===== src/rtl/serial_arb_pkg.sv =====
// serial_arb_pkg: shared types, defaults and helpers for the serial transmitter arbiter.
package serial_arb_pkg;

    typedef enum logic [1:0] {
        StIdle      = 2'd0,
        StLoad      = 2'd1,
        StWaitStart = 2'd2,
        StWaitDone  = 2'd3
    } arb_state_e;

    localparam int unsigned DefNReq       = 4;
    localparam int unsigned DefDataW      = 32;
    localparam int unsigned DefTimeoutCyc = 48;

    // Width of a requester index; never below one bit.
    function automatic int unsigned id_width(input int unsigned n);
        return (n <= 2) ? 1 : $clog2(n);
    endfunction

endpackage


===== src/rtl/serial_tx_arbiter_if.sv =====
// serial_tx_arbiter_if: requester side and transmitter side signals of the arbiter.
// The arbiter uses the slave modport; the producer/transmitter environment uses master.
interface serial_tx_arbiter_if
    import serial_arb_pkg::*;
#(
    parameter int unsigned N_REQ  = DefNReq,
    parameter int unsigned DATA_W = DefDataW
);
    localparam int unsigned IdW = id_width(N_REQ);

    logic [N_REQ-1:0]        req;
    logic [N_REQ*DATA_W-1:0] req_data;
    logic [N_REQ-1:0]        ack;
    logic [IdW-1:0]          grant_id;
    logic                    busy;
    logic                    ser_load_data;
    logic [DATA_W-1:0]       ser_data_in;
    logic                    ser_data_enable;
    logic                    timeout_err;

    modport slave (
        input  req, req_data, ser_data_enable,
        output ack, grant_id, busy, ser_load_data, ser_data_in, timeout_err
    );

    modport master (
        output req, req_data, ser_data_enable,
        input  ack, grant_id, busy, ser_load_data, ser_data_in, timeout_err
    );

endinterface


===== src/rtl/rr_arbiter.sv =====
// rr_arbiter: combinational round-robin pick. Returns the first set request at or
// after the pointer, wrapping from N_REQ-1 back to 0.
module rr_arbiter
    import serial_arb_pkg::*;
#(
    parameter int unsigned N_REQ = DefNReq
) (
    input  logic [N_REQ-1:0]           i_req,
    input  logic [id_width(N_REQ)-1:0] i_ptr,
    output logic                       o_valid,
    output logic [id_width(N_REQ)-1:0] o_idx,
    output logic [N_REQ-1:0]           o_onehot
);
    localparam int unsigned IdW = id_width(N_REQ);

    logic [IdW-1:0] w_pos;

    // Scan upward from the pointer and keep the first pending requester.
    always_comb begin
        o_valid  = 1'b0;
        o_idx    = '0;
        o_onehot = '0;
        w_pos    = '0;
        for (int unsigned k = 0; k < N_REQ; k++) begin
            w_pos = IdW'((32'(i_ptr) + k) % N_REQ);
            if (!o_valid && i_req[w_pos]) begin
                o_valid = 1'b1;
                o_idx   = w_pos;
            end
        end
        if (o_valid) o_onehot[o_idx] = 1'b1;
    end

endmodule


===== src/rtl/serial_tx_arbiter.sv =====
// serial_tx_arbiter: round-robin sequencer sharing one serial transmitter among N_REQ
// requesters. Grants one word, pulses load/ack for a cycle, then tracks the frame via
// ser_data_enable. Optional watchdog enabled by defining SERIAL_ARB_TIMEOUT_EN.
module serial_tx_arbiter
    import serial_arb_pkg::*;
#(
    parameter int unsigned N_REQ       = DefNReq,
    parameter int unsigned DATA_W      = DefDataW,
    parameter int unsigned TIMEOUT_CYC = DefTimeoutCyc
) (
    input logic                sclk,
    input logic                rst_n,
    serial_tx_arbiter_if.slave bus
);
    localparam int unsigned IdW = id_width(N_REQ);

    if (N_REQ < 2 || N_REQ > 8 || TIMEOUT_CYC < 3) begin : g_bad_cfg
        $error("serial_tx_arbiter: N_REQ must be 2..8 and TIMEOUT_CYC at least 3");
    end

    arb_state_e        r_state, w_state_nxt;
    logic [IdW-1:0]    r_ptr, w_ptr_nxt;
    logic [IdW-1:0]    r_grant_id, w_grant_id_nxt;
    logic [DATA_W-1:0] r_data, w_data_nxt;
    logic [N_REQ-1:0]  r_ack, w_ack_nxt;
    logic              r_busy, w_busy_nxt;
    logic              r_load, w_load_nxt;

    logic              w_win_valid;
    logic [IdW-1:0]    w_win_idx;
    logic [N_REQ-1:0]  w_win_onehot;
    logic [DATA_W-1:0] w_win_data;

`ifdef SERIAL_ARB_TIMEOUT_EN
    localparam int unsigned CntW = $clog2(TIMEOUT_CYC + 1);
    localparam logic [CntW-1:0] CntLast = CntW'(TIMEOUT_CYC - 1);

    logic [CntW-1:0] r_cnt, w_cnt_nxt;
    logic            r_tmo_err, w_tmo_err_nxt;
`endif

    rr_arbiter #(
        .N_REQ (N_REQ)
    ) u_rr_arbiter (
        .i_req    (bus.req),
        .i_ptr    (r_ptr),
        .o_valid  (w_win_valid),
        .o_idx    (w_win_idx),
        .o_onehot (w_win_onehot)
    );

    // Select the winner's word out of the flattened request data bus.
    always_comb begin
        w_win_data = '0;
        for (int unsigned i = 0; i < N_REQ; i++) begin
            if (w_win_idx == IdW'(i)) w_win_data = bus.req_data[i*DATA_W +: DATA_W];
        end
    end

    // Next state and next registered outputs of the sequencing FSM.
    always_comb begin
        w_state_nxt    = r_state;
        w_ptr_nxt      = r_ptr;
        w_grant_id_nxt = r_grant_id;
        w_data_nxt     = r_data;
        w_ack_nxt      = '0;
        w_busy_nxt     = r_busy;
        w_load_nxt     = 1'b0;
`ifdef SERIAL_ARB_TIMEOUT_EN
        w_cnt_nxt      = r_cnt + 1'b1;
        w_tmo_err_nxt  = 1'b0;
`endif
        unique case (r_state)
            StIdle: begin
`ifdef SERIAL_ARB_TIMEOUT_EN
                w_cnt_nxt = '0;
`endif
                // The transmitter is not reset with us, so never grant into a live frame.
                if (w_win_valid && !bus.ser_data_enable) begin
                    w_state_nxt    = StLoad;
                    w_data_nxt     = w_win_data;
                    w_grant_id_nxt = w_win_idx;
                    w_ptr_nxt      = (w_win_idx == IdW'(N_REQ - 1)) ? '0 : w_win_idx + 1'b1;
                    w_ack_nxt      = w_win_onehot;
                    w_load_nxt     = 1'b1;
                    w_busy_nxt     = 1'b1;
                end
            end
            StLoad: begin
                w_state_nxt = StWaitStart;
            end
            StWaitStart: begin
                if (bus.ser_data_enable) w_state_nxt = StWaitDone;
            end
            StWaitDone: begin
                if (!bus.ser_data_enable) begin
                    w_state_nxt = StIdle;
                    w_busy_nxt  = 1'b0;
                end
            end
            default: begin
                w_state_nxt = StIdle;
                w_busy_nxt  = 1'b0;
            end
        endcase
`ifdef SERIAL_ARB_TIMEOUT_EN
        // Abort a frame that never completes; the word was already acked.
        if (r_state != StIdle && w_state_nxt != StIdle && r_cnt == CntLast) begin
            w_state_nxt   = StIdle;
            w_busy_nxt    = 1'b0;
            w_tmo_err_nxt = 1'b1;
        end
`endif
    end

    // FSM state, round-robin pointer and all registered outputs.
    always_ff @(posedge sclk or negedge rst_n) begin
        if (!rst_n) begin
            r_state    <= StIdle;
            r_ptr      <= '0;
            r_grant_id <= '0;
            r_data     <= '0;
            r_ack      <= '0;
            r_busy     <= 1'b0;
            r_load     <= 1'b0;
        end else begin
            r_state    <= w_state_nxt;
            r_ptr      <= w_ptr_nxt;
            r_grant_id <= w_grant_id_nxt;
            r_data     <= w_data_nxt;
            r_ack      <= w_ack_nxt;
            r_busy     <= w_busy_nxt;
            r_load     <= w_load_nxt;
        end
    end

`ifdef SERIAL_ARB_TIMEOUT_EN
    // Watchdog counter and its error pulse.
    always_ff @(posedge sclk or negedge rst_n) begin
        if (!rst_n) begin
            r_cnt     <= '0;
            r_tmo_err <= 1'b0;
        end else begin
            r_cnt     <= w_cnt_nxt;
            r_tmo_err <= w_tmo_err_nxt;
        end
    end

    assign bus.timeout_err = r_tmo_err;
`else
    assign bus.timeout_err = 1'b0;
`endif

    assign bus.ack           = r_ack;
    assign bus.grant_id      = r_grant_id;
    assign bus.busy          = r_busy;
    assign bus.ser_load_data = r_load;
    assign bus.ser_data_in   = r_data;

endmodule

===== src/flat_wrapper.sv =====
// flat-port wrapper written by rule: the top's interface ports become plain ports
module serial_tx_arbiter_flat import serial_arb_pkg::*;
#(
    parameter int unsigned N_REQ       = DefNReq,
    parameter int unsigned DATA_W      = DefDataW,
    parameter int unsigned TIMEOUT_CYC = DefTimeoutCyc
)
  (sclk, rst_n, bus_req, bus_req_data, bus_ser_data_enable, bus_ack, bus_grant_id, bus_busy, bus_ser_load_data, bus_ser_data_in, bus_timeout_err);
  serial_tx_arbiter_if #(.N_REQ(N_REQ), .DATA_W(DATA_W)) bus_i ();
  input logic sclk;
  input logic rst_n;
  input wire logic [$bits(bus_i.req)-1:0] bus_req;
  input wire logic [$bits(bus_i.req_data)-1:0] bus_req_data;
  input wire logic [$bits(bus_i.ser_data_enable)-1:0] bus_ser_data_enable;
  output wire logic [$bits(bus_i.ack)-1:0] bus_ack;
  output wire logic [$bits(bus_i.grant_id)-1:0] bus_grant_id;
  output wire logic [$bits(bus_i.busy)-1:0] bus_busy;
  output wire logic [$bits(bus_i.ser_load_data)-1:0] bus_ser_load_data;
  output wire logic [$bits(bus_i.ser_data_in)-1:0] bus_ser_data_in;
  output wire logic [$bits(bus_i.timeout_err)-1:0] bus_timeout_err;
  assign bus_i.req = bus_req;
  assign bus_i.req_data = bus_req_data;
  assign bus_i.ser_data_enable = bus_ser_data_enable;
  assign bus_ack = bus_i.ack;
  assign bus_grant_id = bus_i.grant_id;
  assign bus_busy = bus_i.busy;
  assign bus_ser_load_data = bus_i.ser_load_data;
  assign bus_ser_data_in = bus_i.ser_data_in;
  assign bus_timeout_err = bus_i.timeout_err;
  serial_tx_arbiter #(.N_REQ(N_REQ), .DATA_W(DATA_W), .TIMEOUT_CYC(TIMEOUT_CYC)) u_core (.sclk(sclk), .rst_n(rst_n), .bus(bus_i));
endmodule

===== config.mk =====
export PLATFORM = ihp-sg13g2
export DESIGN_NAME = serial_tx_arbiter_flat
export DESIGN_NICKNAME = d
export VERILOG_FILES = /design/src/rtl/serial_arb_pkg.sv /design/src/rtl/serial_tx_arbiter_if.sv /design/src/rtl/rr_arbiter.sv /design/src/rtl/serial_tx_arbiter.sv /design/src/flat_wrapper.sv
export SDC_FILE = /design/constraint.sdc
export NUM_CORES = 1
export LEC_CHECK = 0
export BUFFER_PORTS_ARGS = -buffer_cell sg13g2_buf_4
export CAP_MARGIN = 15
export CORE_MARGIN = 22
export CORE_UTILIZATION = 43
export DETAILED_ROUTE_END_ITERATION = 8
export HOLD_SLACK_MARGIN = 0.03
export PLACE_DENSITY = 0.77
export SETUP_SLACK_MARGIN = 0.15
export SKIP_LAST_GASP = 1
export SYNTH_ARGS = -nofsm -noshare
export SYNTH_HDL_FRONTEND = slang
export SYNTH_SLANG_ARGS = --single-unit
export TNS_END_PERCENT = 5

===== constraint.sdc =====
create_clock -name sclk -period 1.1 [get_ports sclk]
set_input_delay 0.165 -clock sclk [delete_from_list [all_inputs] [get_ports sclk]]
set_output_delay 0.165 -clock sclk [all_outputs]
set_load 0.01 [all_outputs]

===== ihp-sg13g2_excerpts/config.mk =====
# Some lines of ihp-sg13g2/config.mk
# The design's config.mk overrides what is set with ?=.
export DONT_USE_CELLS += \
sg13g2_lgcp_1 \
sg13g2_sighold \
sg13g2_slgcp_1 \
sg13g2_dfrbp_2
export IO_PLACER_V ?= Metal2
export IO_PLACER_H ?= Metal3
export MIN_ROUTING_LAYER    ?= Metal2
export MAX_ROUTING_LAYER    ?= Metal5

===== ihp-sg13g2_excerpts/tech.lef =====
# Some lines of ihp-sg13g2/lef/sg13g2_tech.lef
LAYER Metal2
  TYPE ROUTING ;
  DIRECTION VERTICAL ;
  PITCH 0.48 ;
  WIDTH 0.20 ;
END Metal2
LAYER Metal3
  TYPE ROUTING ;
  DIRECTION HORIZONTAL ;
  PITCH 0.42 ;
  WIDTH 0.20 ;
END Metal3
LAYER Metal4
  TYPE ROUTING ;
  DIRECTION VERTICAL ;
  PITCH 0.48 ;
  WIDTH 0.20 ;
END Metal4
LAYER Metal5
  TYPE ROUTING ;
  DIRECTION HORIZONTAL ;
  PITCH 0.42 ;
  WIDTH 0.20 ;
END Metal5
# Some lines of ihp-sg13g2/lef/sg13g2_stdcell.lef
SITE CoreSite
  CLASS CORE ;
  SIZE 0.48 BY 3.78 ;
END CoreSite

===== ihp-sg13g2_excerpts/setRC.tcl =====
# Some lines of ihp-sg13g2/setRC.tcl
# Resistance in kohm and capacitance in pF, per um of wire. Final timing uses extracted values instead.
set_layer_rc -layer Metal2 -resistance 2.53519E-03 -capacitance 1.69121E-04
set_layer_rc -layer Metal3 -resistance 1.54329E-03 -capacitance 1.82832E-04
set_layer_rc -layer Metal4 -resistance 6.31424E-04 -capacitance 1.66454E-04
set_layer_rc -layer Metal5 -resistance 6.84051E-04 -capacitance 8.57431E-05
set_wire_rc -signal -resistance 2.07259E-03 -capacitance 1.73072E-04
set_wire_rc -clock -resistance 2.48603E-03 -capacitance 1.44812E-04

===== ihp-sg13g2_excerpts/cells.lib =====
/* An excerpt, not the whole library; the values are those that the flow read. It holds, for a
   selection of cell families, the type with the most total area after synthesis (run 1). It also
   covers part of the worst setup path after synthesis (run 1). Some of that path's arcs have their
   delay table, with only the index points near the path's slews and loads. The other tables are
   samples, cut to their first index points. Other cells, attributes and tables are omitted. */
/* ihp-sg13g2/lib/sg13g2_stdcell_typ_1p20V_25C.lib */
library (sg13g2_stdcell_typ_1p20V_25C) {
  delay_model : table_lookup;
  capacitive_load_unit (1,pf);
  leakage_power_unit : "1pW";
  time_unit : "1ns";
  voltage_unit : "1V";
  nom_temperature : 25;
  nom_voltage : 1.2;
  operating_conditions (sg13g2_stdcell_typ_1p20V_25C) {
    process : 1;
    temperature : 25;
    voltage : 1.2;
  }
  lu_table_template (TIMING_DELAY_7x7ds1) {
    variable_1 : input_net_transition;
    variable_2 : total_output_net_capacitance;
  }
  power_lut_template (passive_POWER_7x1ds1) {
    variable_1 : input_transition_time;
  }
  cell (sg13g2_a221oi_1) {
    area : 14.5152;
    cell_leakage_power : 157.856;
    pin (Y) {
      direction : "output";
      function : "!((A1*A2)+(B1*B2)+C1)";
    }
    pin (A1) {
      direction : "input";
      capacitance : 0.00296655;
    }
    pin (A2) {
      direction : "input";
      capacitance : 0.00300247;
    }
    pin (B1) {
      direction : "input";
      capacitance : 0.00292453;
    }
    pin (B2) {
      direction : "input";
      capacitance : 0.00302059;
    }
    pin (C1) {
      direction : "input";
      capacitance : 0.0028559;
    }
  }
  cell (sg13g2_buf_8) {
    area : 23.5872;
    pin (X) {
      direction : "output";
      function : "A";
      timing () {
        related_pin : "A";
        timing_sense : positive_unate;
        timing_type : combinational;
        cell_fall (TIMING_DELAY_7x7ds1) {
          index_1 ("0.0186, 0.0966");
          index_2 ("0.001, 0.1872, 0.312");
          values ( \
            "0.0630408, 0.128584, 0.164302", \
            "0.100198, 0.166951, 0.202729" \
          );
        }
      }
    }
    pin (A) {
      direction : "input";
      capacitance : 0.00856578;
    }
  }
  cell (sg13g2_dfrbpq_1) {
    area : 48.9888;
    cell_leakage_power : 510.516;
    pin (Q) {
      direction : "output";
      function : "IQ";
      timing () {
        related_pin : "CLK";
        timing_sense : non_unate;
        timing_type : rising_edge;
        cell_fall (TIMING_DELAY_7x7ds1) {
          index_1 ("0.0186, 0.0966");
          index_2 ("0.001, 0.0234, 0.039");
          values ( \
            "0.154285, 0.209118, 0.243731", \
            "0.191894, 0.246853, 0.281603" \
          );
        }
      }
    }
    pin (CLK) {
      direction : "input";
      capacitance : 0.00276968;
      internal_power () {
        rise_power (passive_POWER_7x1ds1) {
          index_1 ("0.0186, 0.0966");
          values ( \
            "0.0110468, 0.0106605" \
          );
        }
      }
    }
    pin (D) {
      direction : "input";
      capacitance : 0.00141962;
    }
    pin (RESET_B) {
      direction : "input";
      capacitance : 0.00508666;
    }
    ff (IQ,IQN) {
      clear : "RESET_B'";
      clocked_on : "CLK";
      next_state : "D";
    }
  }
  cell (sg13g2_mux2_1) {
    area : 18.144;
    pin (X) {
      direction : "output";
      function : "(!S*A0)+(S*A1)";
      timing () {
        related_pin : "A0";
        timing_sense : positive_unate;
        timing_type : combinational;
        cell_fall (TIMING_DELAY_7x7ds1) {
          index_1 ("0.0186, 0.0966");
          index_2 ("0.001, 0.0234");
          values ( \
            "0.0971854, 0.171616", \
            "0.128783, 0.204304" \
          );
        }
      }
    }
    pin (A0) {
      direction : "input";
      capacitance : 0.00278055;
    }
    pin (A1) {
      direction : "input";
      capacitance : 0.00288461;
    }
    pin (S) {
      direction : "input";
      capacitance : 0.00505031;
    }
  }
  cell (sg13g2_o21ai_1) {
    area : 9.072;
    cell_leakage_power : 126.64;
    pin (Y) {
      direction : "output";
      function : "!((A1+A2)*B1)";
      timing () {
        related_pin : "A2";
        timing_sense : negative_unate;
        timing_type : combinational;
        cell_rise (TIMING_DELAY_7x7ds1) {
          index_1 ("0.0186, 0.0966");
          index_2 ("0.001, 0.0234");
          values ( \
            "0.0584838, 0.216364", \
            "0.0878974, 0.251992" \
          );
        }
      }
    }
    pin (A1) {
      direction : "input";
      capacitance : 0.00337155;
    }
    pin (A2) {
      direction : "input";
      capacitance : 0.0033406;
    }
    pin (B1) {
      direction : "input";
      capacitance : 0.00320963;
    }
  }
  cell (sg13g2_or2_1) {
    area : 9.072;
    pin (X) {
      direction : "output";
      function : "(A+B)";
      timing () {
        related_pin : "B";
        timing_sense : positive_unate;
        timing_type : combinational;
        cell_rise (TIMING_DELAY_7x7ds1) {
          index_1 ("0.0966, 0.174, 0.3294");
          index_2 ("0.001, 0.0234");
          values ( \
            "0.0863646, 0.152687", \
            "0.107793, 0.174958", \
            "0.137422, 0.208057" \
          );
        }
      }
    }
    pin (A) {
      direction : "input";
      capacitance : 0.00246875;
    }
    pin (B) {
      direction : "input";
      capacitance : 0.00229712;
    }
  }
}

### Use of the excerpt's cells after synthesis (run 1)

Cells by type
* dfrbpq_1: number 44, total area 2155.5 µm²
* o21ai_1: number 57, total area 517.1 µm²
* a221oi_1: number 35, total area 508.0 µm²
* mux2_1: number 15, total area 272.2 µm²
* buf_8: number 10, total area 235.9 µm²
* or2_1: number 2, total area 18.1 µm²
* types not in the excerpt (21): number 186, total area 1733.3 µm²
* total: number 349, total area 5440.1 µm²

### Cell delays on the worst setup path before layout (run 1)

Ideal clock, no wire load.

* path kind: register -> register
* launch clock arrival: 0.0000 ns

Arcs
* dfrbpq_1: arc CLK to Q, edges rise to fall, slew at the input 0.0000 ns, output load 0.0084 pF, cell delay 0.1635 ns, arrival at the output 0.1635 ns
* buf_8: arc A to X, edges fall to fall, slew at the input 0.0358 ns, output load 0.0274 pF, cell delay 0.0806 ns, arrival at the output 0.2440 ns
* mux2_1: arc A0 to X, edges fall to fall, slew at the input 0.0264 ns, output load 0.0032 pF, cell delay 0.1075 ns, arrival at the output 0.3515 ns
* o21ai_1: arc A2 to Y, edges fall to rise, slew at the input 0.0358 ns, output load 0.0085 pF, cell delay 0.1183 ns, arrival at the output 0.4698 ns
* or2_1: arc B to X, edges rise to rise, slew at the input 0.1209 ns, output load 0.0087 pF, cell delay 0.1160 ns, arrival at the output 0.5858 ns
* buf_8: arc A to X, edges rise to rise, slew at the input 0.0483 ns, output load 0.0393 pF, cell delay 0.0853 ns, arrival at the output 0.6712 ns
* buf_8: arc A to X, edges rise to rise, slew at the input 0.0341 ns, output load 0.0451 pF, cell delay 0.0807 ns, arrival at the output 0.7519 ns
* mux2_1: arc S to X, edges rise to fall, slew at the input 0.0363 ns, output load 0.0029 pF, cell delay 0.1518 ns, arrival at the output 0.9037 ns
* a22oi_1: arc B1 to Y, edges fall to rise, slew at the input 0.0357 ns, output load 0.0014 pF, cell delay 0.0661 ns, arrival at the output 0.9698 ns

* arrival: 0.9698 ns
* required time: 0.9729 ns
* path slack: 0.0031 ns

==> summary.md, run 1 <==
| Metric | Value |
|---|---|
| CTS Buffer Depth | `2` |
| Tapcells | `0` |
| Synth Register Bits | `44` |
| Post-Layout Cell Count | `600` |
| P_leak | `305.8 nW` |
| N_diodes | `0` |
| Setup Skew | `0.006639 ns` |
| Share of post-route cells with drive strength above 1 | `0.4000` |
| Arr. time, crit path | `1.27 ns` |
| TritonCTS Sinks | `44` |
| Worst-Margin Slew | `0.2510 ns` |
| Core ar. | `12310 um^2` |
| Fill count | `594` |
| Clock transition at path regs | `0.05 ns` |
| Yosys warns | `1` |
| Detailed-route vias per instance | `5.748` |
| Hold Startpoint | `bus_ser_data_enable` |
| Mux cell area share after synthesis | `0.05003` |
| Grt total ovfl | `0` |
| Placed cell count | `578` |
| Xor/xnor share of the synthesized area | `0` |
| Syn Area/Cell | `15.59 um^2` |
| CTS buffer count | `9` |
| F_max | `848.0 MHz` |
| CTS H-tree depth | `3` |
| Max-fanout violation count | `0` |
| Iter 0 DRT Violations | `203` |
| Fin. max-slew vios | `0` |
| HPWL after detailed placement | `14.77 mm` |
| Synthesized Nets | `484` |
| GPL Wtd Cong | `0.5748` |
| WL final | `17.30 mm` |
| Synth cell types | `27` |
| Starting Density | `0.4419` |
| Post-Syn Area | `5441 um^2` |
| DIE WIDTH | `156.5 um` |
| Fin nets | `733` |
| CTS Hold Bufs | `0` |
| CTS tree | `done` |
| Vias in the first global route | `3608` |
| Wire length per cell | `28.83 um` |
| Area Overhead vs Synth | `60.05%` |
| Slew headroom | `0.8999` |
| CP Class | `reg -> reg` |
| Boundary Pins | `176` |
| Final Hold Viols | `0` |
| CP Max Fanout | `5` |
| Register area | `2159 um^2` |
| Full die area | `24490 um^2` |
| Dpl ws | `-0.1856 ns` |
| Clock Tree Root | `buf_4` |
| Compound-Gate Fraction of Synth Area | `0.3096` |
| DR vias | `3449` |
| WHS Path Cells | `2` |
| Worst-skew pair later-pin latency | `0.22 ns` |
| Initial antenna violation count | `0` |
| # DRC | `0` |
| PwrDens | `888.8 nW/um^2` |
| Port Buf Inserts | `174` |
| Status | `finished, violations left` |
| Failing checks | `negative setup slack` |
| DR pass1 iterations | `4` |
| Worst hold path type | `in -> reg` |
| Minimum clock period | `1.179 ns` |
| Post-Syn Instances | `349` |
| Worst Path Required | `1.19 ns` |
| Maxcap violations | `0` |
| Die Y-Extent | `156.5 um` |
| Critical path capture point type | `flip-flop` |
| RSZ-0062 raised after global routing | `true` |
| Row count | `29` |
| Multi-input gate area | `2413 um^2` |
| VDD IR max | `14.20 mV` |
| Post-synthesis simple-gate area fraction | `0.08271` |
| First-pass GRT wire length | `25.43 mm` |
| Final worst slack | `-0.07918 ns` |
| Sequential share of the synthesized area | `0.3962` |
| Reg2Reg Depth | `6` |
| Tcrit/Tclk final | `1.072` |
| Worst r2r src | `u_core.r_ptr[1]` |
| CP Launch Type | `flip-flop` |
| Post-route ant nets | `0` |
| Total global-route track usage | `0.09332` |
| Worst setup startpoint | `u_core.r_ptr[1]` |
| Main combinational cell family by area after synthesis | `compound AO/OA/AOI/OAI gates` |
| Largest net degree at the start of global routing | `9` |
| Final setup viols | `32` |
-- worst max-delay path: stages, from the launching register on --
cell,delay [ns]
dfrbpq_2,0.21
mux2_1,0.17
o21ai_1,0.13
or2_2,0.17
buf_2,0.12
mux2_1,0.17
a22oi_1,0.08
-- cell families (layout without fill, tap and decap cells) --
family,Yosys count,count (layout)
muxes,15,15
other,1,1
DFF,44,44
buffers and inverters,97,348
and+or+nand+nor,43,43
AOI/OAI and AO/OA,149,149
-- where the power goes --
group	switching (mW)	internal (mW)
clock network	0.382	0.313
registers	0.249	3.03
logic	1.61	2.16
-- synthesized netlist by cell type (all sizes together) --
cell,count,area [um^2]
nor3,2,18.14
nor2,3,21.77
a22oi,33,358.0
tielo,1,7.258
o21ai,57,517.1
inv,60,328.4
nand3b,1,12.70
or3,19,241.3
nand2b,2,18.14
nand2,7,50.80
a221oi,35,508.0
a21o,20,254.0
or2,2,18.14
nor4,1,10.89
nor2b,3,30.84
a21oi,4,47.17
buf,37,542.5
dfrbpq,44,2156
and2,3,27.22
mux2,15,272.2
-- layout make-up --
class                      instances  share of cell area
clock inverter                     4            0.002500
inverter                          60             0.03771
timing repair buffer             275              0.4190
tie                                1           0.0008333
sequential                        44              0.2479
multi-input combinational        207              0.2771
clock buffer                       9             0.01500
-- per-stage QoR --
stage	util	TNS, ns	hold WS [ns]	power (mW)	area (um^2)
final	0.7073	-1.741	0.1416	7.740	8709
after global routing	0.7073	-4.285	0.1228	8.147	8709
after CTS	0.6964	-2.416	0.1344	7.588	8575
after detailed placement	0.6782	-5.495	0.2854	6.778	8350
after global placement	0.6782	-4.116	0.2692	6.656	8350
after floorplan	-	0	0.2605	5.235	5441
-- sequential cells by signal (all words and copies together) (netlist names) --
register / cells
u_core.bus.busy: 1
u_core.bus.ser_data_in: 32
u_core.bus.grant_id: 2
u_core.r_state: 2
u_core.bus.ack: 4
u_core.bus.ser_load_data: 1
u_core.r_ptr: 2
-- final timing paths --
| check | to | slack [ns] |
|---|---|---|
| setup / recovery | u_core.bus.ser_data_in[30] | -0.08 |
| hold / removal | u_core.r_state[0] | 0.14 |
| setup reg to reg | u_core.bus.ser_data_in[30] | -0.08 |
| hold reg to reg | u_core.bus.grant_id[1] | 0.30 |
| max in group asynchronous | u_core.bus.ser_data_in[24] | 0.63 |
| min in group asynchronous | u_core.bus.ser_data_in[23] | 0.16 |
-- timing repair --
action	4_1_cts	5_1_grt
pin swaps	6	15
endpoints found under the setup margin	42	42
setup buffers	3	6
gates resized for setup	13	11
-- placed cells by master (no fill, tap or decap), drive strengths merged, types with 2 or more instances in the layout --
cell    Yosys  layout
buf        37     284
inv        60      64
o21ai      57      57
dfrbpq     44      44
a221oi     35      35
a22oi      33      33
a21o       20      20
or3        19      19
mux2       15      15
nand2       7       7
a21oi       4       4
nor2        3       3
and2        3       3
nor2b       3       3
nor3        2       2
nand2b      2       2
or2         2       2
-- metal layers --
metal | track usage | vias up | routed length (um)
Metal1 | - | 1795 | -
Metal2 | 0.2537 | 1578 | 9925
Metal3 | 0.1330 | 76 | 6911
Metal4 | 0.001905 | 0 | 461
Metal5 | 0 | - | 0
(Power assumes the default switching activity.)
==> run 2: changes to the inputs <==
--- a/config.mk
+++ b/config.mk
@@ -13,6 +13,7 @@
 export HOLD_SLACK_MARGIN = 0.03
 export PLACE_DENSITY = 0.77
 export SETUP_SLACK_MARGIN = 0.15
+export SKIP_CTS_REPAIR_TIMING = 1
 export SKIP_LAST_GASP = 1
 export SYNTH_ARGS = -nofsm -noshare
 export SYNTH_HDL_FRONTEND = slang
==> run 2 against run 1 <==
Compared with the run above: the flow still finishes with violations (negative setup slack); first-iteration DRC count down 11%; clock power about the same; die area did not move; via count is 0.26% higher; final area fell by 0.15%; critical endpoint is now u_core.bus.ser_data_in[0]; highest routed layer unchanged.
==> summary.md, run 2 (synthesis gave the netlist of run 1 again) <==
| Metric | Value |
|---|---|
| WL Metal2 | `9.870 mm (-0.55%)` |
| DIE WIDTH | `156.5 um (unchanged)` |
| Starting Density | `0.4419 (unchanged)` |
| Largest net degree at the start of global routing | `9 (unchanged)` |
| RSZ-0062 raised after global routing | `true` |
| Crit path cell chain | `mux2_1, o21ai_1, buf_4, buf_1, o21ai_1, a21o_1, a22oi_1` |
| PwrDens | `888.2 nW/um^2 (about the same)` |
| Final setup viols | `32 (unchanged)` |
| DR pass1 iterations | `4 (unchanged)` |
| Post-route cell area | `8696 um^2 (-0.15%)` |
| P_leak | `305.4 nW (-0.11%)` |
| Most frequent cells in the layout | `buf_4 (193), inv_1 (63), o21ai_1 (57), buf_1 (54), dfrbpq_1 (42)` |
| Register area | `2159 um^2 (unchanged)` |
| DR vias | `3458 (+0.26%)` |
| Max-fanout violation count | `0 (unchanged)` |
| Busiest grt layer | `Metal2` |
| Area Overhead vs Synth | `59.82%` |
| Initial antenna violation count | `0 (unchanged)` |
| Clock transition at path regs | `0.05 ns (about the same)` |
| Maxcap violations | `0 (unchanged)` |
| GR Util Metal3 | `0.1327 (-0.0002894)` |
| Dpl ws | `-0.1856 ns (unchanged)` |
| Share of post-route cells with drive strength above 1 | `0.3957 (-0.004341)` |
| Failing checks | `negative setup slack` |
| Port Buf Inserts | `174 (unchanged)` |
| HPWL after detailed placement | `14.77 mm (unchanged)` |
| Metal3 WL | `6.905 mm (about the same)` |
| CTS tree | `done` |
| Multi-input gate area | `2413 um^2 (unchanged)` |
| Routed wl Metal4 | `496 um (+7.6%)` |
| Post-route ant nets | `0 (unchanged)` |
| CTS H-tree depth | `3 (unchanged)` |
| Worst-skew pair later-pin latency | `0.22 ns (about the same)` |
| Die Y-Extent | `156.5 um (unchanged)` |
| Worst setup startpoint | `u_core.r_ptr[1]` |
| Total global-route track usage | `0.09291 (-0.0004127)` |
| Worst hold path type | `in -> reg` |
| Hold Startpoint | `bus_ser_data_enable` |
| Metal4 usage | `0.001905 (unchanged)` |
| GPL Wtd Cong | `0.5748 (unchanged)` |
| Placed cell count | `578 (unchanged)` |
| Boundary Pins | `176 (unchanged)` |
| Final worst slack | `-0.08500 ns (-0.005818 ns)` |
| First-pass GRT wire length | `25.34 mm (-0.34%)` |
| Cell area after placement | `8350 um^2 (unchanged)` |
| CP max stage cell | `dfrbpq_2` |
| Commonest non-fill, non-tap cell in the layout | `buf_4` |
| Core ar. | `12310 um^2 (unchanged)` |
| Cell mode on critical path | `o21ai_1` |
| Hold WS | `0.1423 ns (+0.0007230 ns)` |
| Grt total ovfl | `0 (unchanged)` |
| Fill count | `600 (+1.0%)` |
| Status | `finished, violations left` |
| Final Hold Viols | `0 (unchanged)` |
| WL final | `17.27 mm (-0.14%)` |
| N_diodes | `0 (unchanged)` |
| # DRC | `0 (unchanged)` |
| Row count | `29 (unchanged)` |
| GRT Metal2 Usage | `0.2522 (-0.001524)` |
| VDD IR max | `14.39 mV (+1.4%)` |
| Worst Path Required | `1.19 ns (about the same)` |
| Full die area | `24490 um^2 (unchanged)` |
| Minimum clock period | `1.185 ns (+0.005818 ns)` |
| Clock Tree Root | `buf_4` |
| CTS buffer count | `9 (unchanged)` |
| Fin nets | `732 (-0.14%)` |
| Post-Layout Cell Count | `599 (-0.17%)` |
| Detailed-route vias per instance | `5.773 (+0.43%)` |
| Arr. time, crit path | `1.28 ns (about the same)` |
| Fin. max-slew vios | `0 (unchanged)` |
| CP Max Fanout | `7 (+2)` |
| Iter 0 DRT Violations | `180 (-11%)` |
| Vias in the first global route | `3603 (-0.14%)` |
| Worst r2r src | `u_core.r_ptr[1]` |
| Wire length per cell | `28.83 um (about the same)` |
| Critical path capture point type | `flip-flop` |
| TritonCTS Sinks | `44 (unchanged)` |
| Largest register FFs | `32 (unchanged)` |
| Worst-Margin Slew | `0.2494 ns (-0.001555 ns)` |
| CP Launch Type | `flip-flop` |
| CTS Buffer Depth | `2 (unchanged)` |
| CP max stage delay | `0.21 ns (about the same)` |
| Slew headroom | `0.9005 (about the same)` |
| Tapcells | `0 (unchanged)` |
| F_max | `843.9 MHz (-0.49%)` |
| Setup Skew | `0.006919 ns (+0.0002802 ns)` |
| CP Class | `reg -> reg` |
| Tcrit/Tclk final | `1.077 (+0.005289)` |
-- run 2: cell types whose count changed in the layout (fill, tap and decap cells not counted), sizes merged --
cell,before,now
buf,284,283
-- run 2: final cells by class --
type	instances	share of cell area
timing repair buffer	274	0.4181
multi-input combinational	207	0.2775
sequential	44	0.2483
inverter	60	0.03776
clock buffer	9	0.01502
clock inverter	4	0.002504
tie	1	0.0008346
-- run 2: power breakdown --
| part | switching (mW) | internal (mW) |
|---|---|---|
| Clock | 0.383 | 0.313 |
| Sequential | 0.248 | 3.03 |
| Combinational | 1.60 | 2.15 |
-- run 2: path summary, 6_finish.rpt --
path | end | slack, ns | cells past startpoint
max in group asynchronous | u_core.bus.ser_data_in[24] | 0.63 | 2
worst min-delay path | u_core.r_state[0] | 0.14 | 2
worst min register to register | u_core.bus.grant_id[1] | 0.30 | 2
worst max-delay path | u_core.bus.ser_data_in[0] | -0.09 | 7
worst max register to register | u_core.bus.ser_data_in[0] | -0.09 | 7
min in group asynchronous | u_core.bus.ser_data_in[23] | 0.16 | 1
-- run 2: stage by stage --
step | utilization | TNS [ns] | total power, mW
6_report | 0.7063 | -2.029 | 7.724
5_1_grt | 0.7063 | -4.576 | 8.131
4_1_cts | 0.6905 | -4.572 | 7.487
3_5_place_dp | 0.6782 | -5.495 | 6.778
3_3_place_gp | 0.6782 | -4.116 | 6.656
2_1_floorplan | - | 0 | 5.235
-- run 2: metal layers --
metal | vias up | share of wire
Metal5 | - | 0
Metal4 | 0 | 0.029
Metal3 | 76 | 0.40
Metal2 | 1586 | 0.57
Metal1 | 1796 | -
-- run 2: worst max-delay path: cells and delay by family (launching register included) --
family | cells | cell delay, ns
AO/OA/AOI/OAI | 4 | 0.42
buffers and inverters | 2 | 0.28
flip-flops | 1 | 0.21
multiplexers | 1 | 0.17
==> run 3: changes to the inputs <==
--- a/config.mk
+++ b/config.mk
@@ -14,7 +14,6 @@
 export PLACE_DENSITY = 0.77
 export SETUP_SLACK_MARGIN = 0.15
 export SKIP_CTS_REPAIR_TIMING = 1
-export SKIP_LAST_GASP = 1
 export SYNTH_ARGS = -nofsm -noshare
 export SYNTH_HDL_FRONTEND = slang
 export SYNTH_SLANG_ARGS = --single-unit
==> constraint.sdc (replaced) <==
create_clock -name sclk -period 1.1 [get_ports sclk]
set_input_delay 0.165 -clock sclk [delete_from_list [all_inputs] [get_ports sclk]]
set_output_delay 0.165 -clock sclk [all_outputs]
set_load 0.02 [all_outputs]
==> run 3 against run 2 <==
Compared with the run above: the run still ends with negative setup slack unresolved; combinational power is 8.5% higher; first-iteration DRC count rose by 8.9%; sequential share of layout area decreased by 0.24 points; non-clock buffer count did not move; largest power group unchanged; highest routed layer unchanged.
==> summary.md, run 3 (synthesis gave the netlist of run 1 again) <==
| Metric | Value |
|---|---|
| Die Y-Extent | `156.5 um (unchanged)` |
| Power, Total | `8.045 mW (+4.2%)` |
| Setup Skew | `0.007156 ns (+0.0002372 ns)` |
| Clock transition at path regs | `0.05 ns (about the same)` |
| CP max stage delay | `0.22 ns (about the same)` |
| CTS tree | `done` |
| Clock power share | `0.086 (-0.004)` |
| Core ar. | `12310 um^2 (unchanged)` |
| Maxcap violations | `0 (unchanged)` |
| Worst-Margin Slew | `0.2518 ns (+0.002330 ns)` |
| Final setup viols | `32 (unchanged)` |
| Fin. max-slew vios | `0 (unchanged)` |
| Sw Ratio | `0.3059 (+0.01656)` |
| R2r setup slk | `-0.1 ns (about the same)` |
| Boundary Pins | `176 (unchanged)` |
| Minimum clock period | `1.198 ns (+0.01250 ns)` |
| CP Max Fanout | `8 (+1)` |
| CTS Buffer Depth | `2 (unchanged)` |
| Worst setup startpoint | `u_core.r_ptr[0]` |
| Max-fanout violation count | `0 (unchanged)` |
| CTS buffer count | `9 (unchanged)` |
| WL final | `17.28 mm (about the same)` |
| Share of post-route cells with drive strength above 1 | `0.4124 (+0.01669)` |
| Cell mode on critical path | `buf_1` |
| Crit path cell chain | `buf_1, inv_1, buf_1, a221oi_1, buf_2, buf_1, a221oi_1, a22oi_1` |
| VDD IR max | `15.38 mV (+6.8%)` |
| Largest register FFs | `32 (unchanged)` |
| Initial antenna violation count | `0 (unchanged)` |
| First-pass GRT wire length | `25.34 mm (unchanged)` |
| DR pass1 iterations | `4 (unchanged)` |
| Wire length per cell | `28.85 um (about the same)` |
| Clock Tree Root | `buf_4` |
| DR vias | `3443 (-0.43%)` |
| Psw | `2.461 mW (+10%)` |
| Fin nets | `732 (unchanged)` |
| Area Overhead vs Synth | `61.49%` |
| CTS H-tree depth | `3 (unchanged)` |
| Port Buf Inserts | `174 (unchanged)` |
| Post-route ant nets | `0 (unchanged)` |
| Total global-route track usage | `0.09291 (unchanged)` |
| RSZ-0062 raised after global routing | `true` |
| P_leak | `303.0 nW (-0.78%)` |
| N_diodes | `0 (unchanged)` |
| PwrDens | `915.5 nW/um^2 (+3.1%)` |
| Worst r2r src | `u_core.r_ptr[0]` |
| Largest net degree at the start of global routing | `9 (unchanged)` |
| CP max stage cell | `dfrbpq_2` |
| Status | `finished, violations left` |
| R2r endpoint | `u_core.bus.ser_data_in[25]` |
| Post-Layout Cell Count | `599 (unchanged)` |
| Final worst slack | `-0.09750 ns (-0.01250 ns)` |
| Reg2Reg Depth | `8 (+1)` |
| Crit path capture | `u_core.bus.ser_data_in[25]` |
| Row count | `29 (unchanged)` |
| Sequential fraction of design power | `0.408 (-0.016)` |
| Worst hold path type | `in -> reg` |
| Tcrit/Tclk final | `1.089 (+0.01137)` |
| Vias in the first global route | `3603 (unchanged)` |
| Iter 0 DRT Violations | `196 (+8.9%)` |
| Failing checks | `negative setup slack` |
| CP Class | `reg -> reg` |
| Critical path capture point type | `flip-flop` |
| F_max | `835.1 MHz (-1.0%)` |
| CP Launch Type | `flip-flop` |
| Combinational share of power | `0.506 (+0.020)` |
| Slew headroom | `0.8996 (-0.0009290)` |
| Placed cell count | `578 (unchanged)` |
| Starting Density | `0.4419 (unchanged)` |
| Worst-skew pair later-pin latency | `0.23 ns (about the same)` |
| Tapcells | `0 (unchanged)` |
| Full die area | `24490 um^2 (unchanged)` |
| HPWL after detailed placement | `14.77 mm (unchanged)` |
| TritonCTS Sinks | `44 (unchanged)` |
| Worst Path Required | `1.20 ns (about the same)` |
| WHS Path Cells | `2 (unchanged)` |
| Commonest non-fill, non-tap cell in the layout | `buf_4` |
| # DRC | `0 (unchanged)` |
| Arr. time, crit path | `1.29 ns (about the same)` |
| Final Hold Viols | `0 (unchanged)` |
| Most frequent cells in the layout | `buf_4 (194), inv_1 (62), o21ai_1 (57), buf_1 (48), dfrbpq_1 (41)` |
| Int Pwr | `5.583 mW (+1.7%)` |
| GPL Wtd Cong | `0.5748 (unchanged)` |
| Grt total ovfl | `0 (unchanged)` |
| Detailed-route vias per instance | `5.748 (-0.43%)` |
| DIE WIDTH | `156.5 um (unchanged)` |
==> run 3: cell count changes in the layout (fill, tap and decap cells not counted) <==
cell      previous run  this run
buf_1               54        48
buf_8               17        21
buf_2               19        20
buf_4              193       194
dfrbpq_1            42        41
dfrbpq_2             2         3
inv_1               63        62
inv_4                0         1
nor3_1               2         1
nor3_2               0         1
or2_1                1         0
or2_2                1         2
==> run 3: metal layers <==
layer,GRT usage,wire [um],vias up
Metal4,0.001905,422,0
Metal2,0.2522,9954,1574
Metal3,0.1327,6904,74
Metal5,0,0,-
Metal1,-,-,1795
==> run 3: worst max-delay path, delay by kind of cell, from the launching register on <==
| family | cells | cell delay (ns) |
|---|---|---|
| AO/OA/AOI/OAI | 3 | 0.37 |
| flip-flops | 1 | 0.22 |
| buffers and inverters | 5 | 0.48 |
==> run 3: power by group through the flow <==
stage	combinational [mW]	clock [mW]	sequential (mW)
6_report	4.07	0.694	3.28
5_1_grt	4.36	0.760	3.33
4_1_cts	3.71	0.713	3.28
3_5_place_dp	3.69	0	3.30
3_3_place_gp	3.60	0	3.27
2_1_floorplan	1.88	0	3.57
==> run 3: cell type report <==
class | instances | area [um^2]
fillers | 593 | 3525
flip-flops and latches | 44 | 2161
clock inverters | 4 | 21.77
tie cells | 1 | 7.258
multi-input cells | 207 | 2422
clock buffers | 9 | 130.6
repair buffers | 274 | 3710
inverters | 60 | 333.9
==> run 3: how the worst min path moves through the flow <==
| stage | from | endpoint |
|---|---|---|
| final | bus_ser_data_enable | u_core.r_state[0] |
| after global routing | bus_ser_data_enable | u_core.r_state[0] |
| after detailed placement | u_core.bus.grant_id[1] | u_core.bus.grant_id[1] |
| after global placement | u_core.r_state[0] | u_core.r_state[1] |
| after CTS | bus_ser_data_enable | u_core.r_state[0] |
| after floorplan | rst_n | u_core.bus.ack[0] |
==> run 3: through the flow <==
| stage | hold WS, ns | utilization | TNS [ns] | cell area [um^2] | setup slack (ns) |
|---|---|---|---|---|---|
| 2_1_floorplan | 0.2605 | - | 0 | 5441 | 0.003103 |
| 3_3_place_gp | 0.2692 | 0.6782 | -4.116 | 8350 | -0.1403 |
| 3_5_place_dp | 0.2854 | 0.6782 | -5.495 | 8350 | -0.1856 |
| 4_1_cts | 0.1344 | 0.6905 | -4.572 | 8502 | -0.1735 |
| 5_1_grt | 0.1259 | 0.7137 | -4.073 | 8787 | -0.1612 |
| 6_report | 0.1411 | 0.7137 | -2.092 | 8787 | -0.09750 |
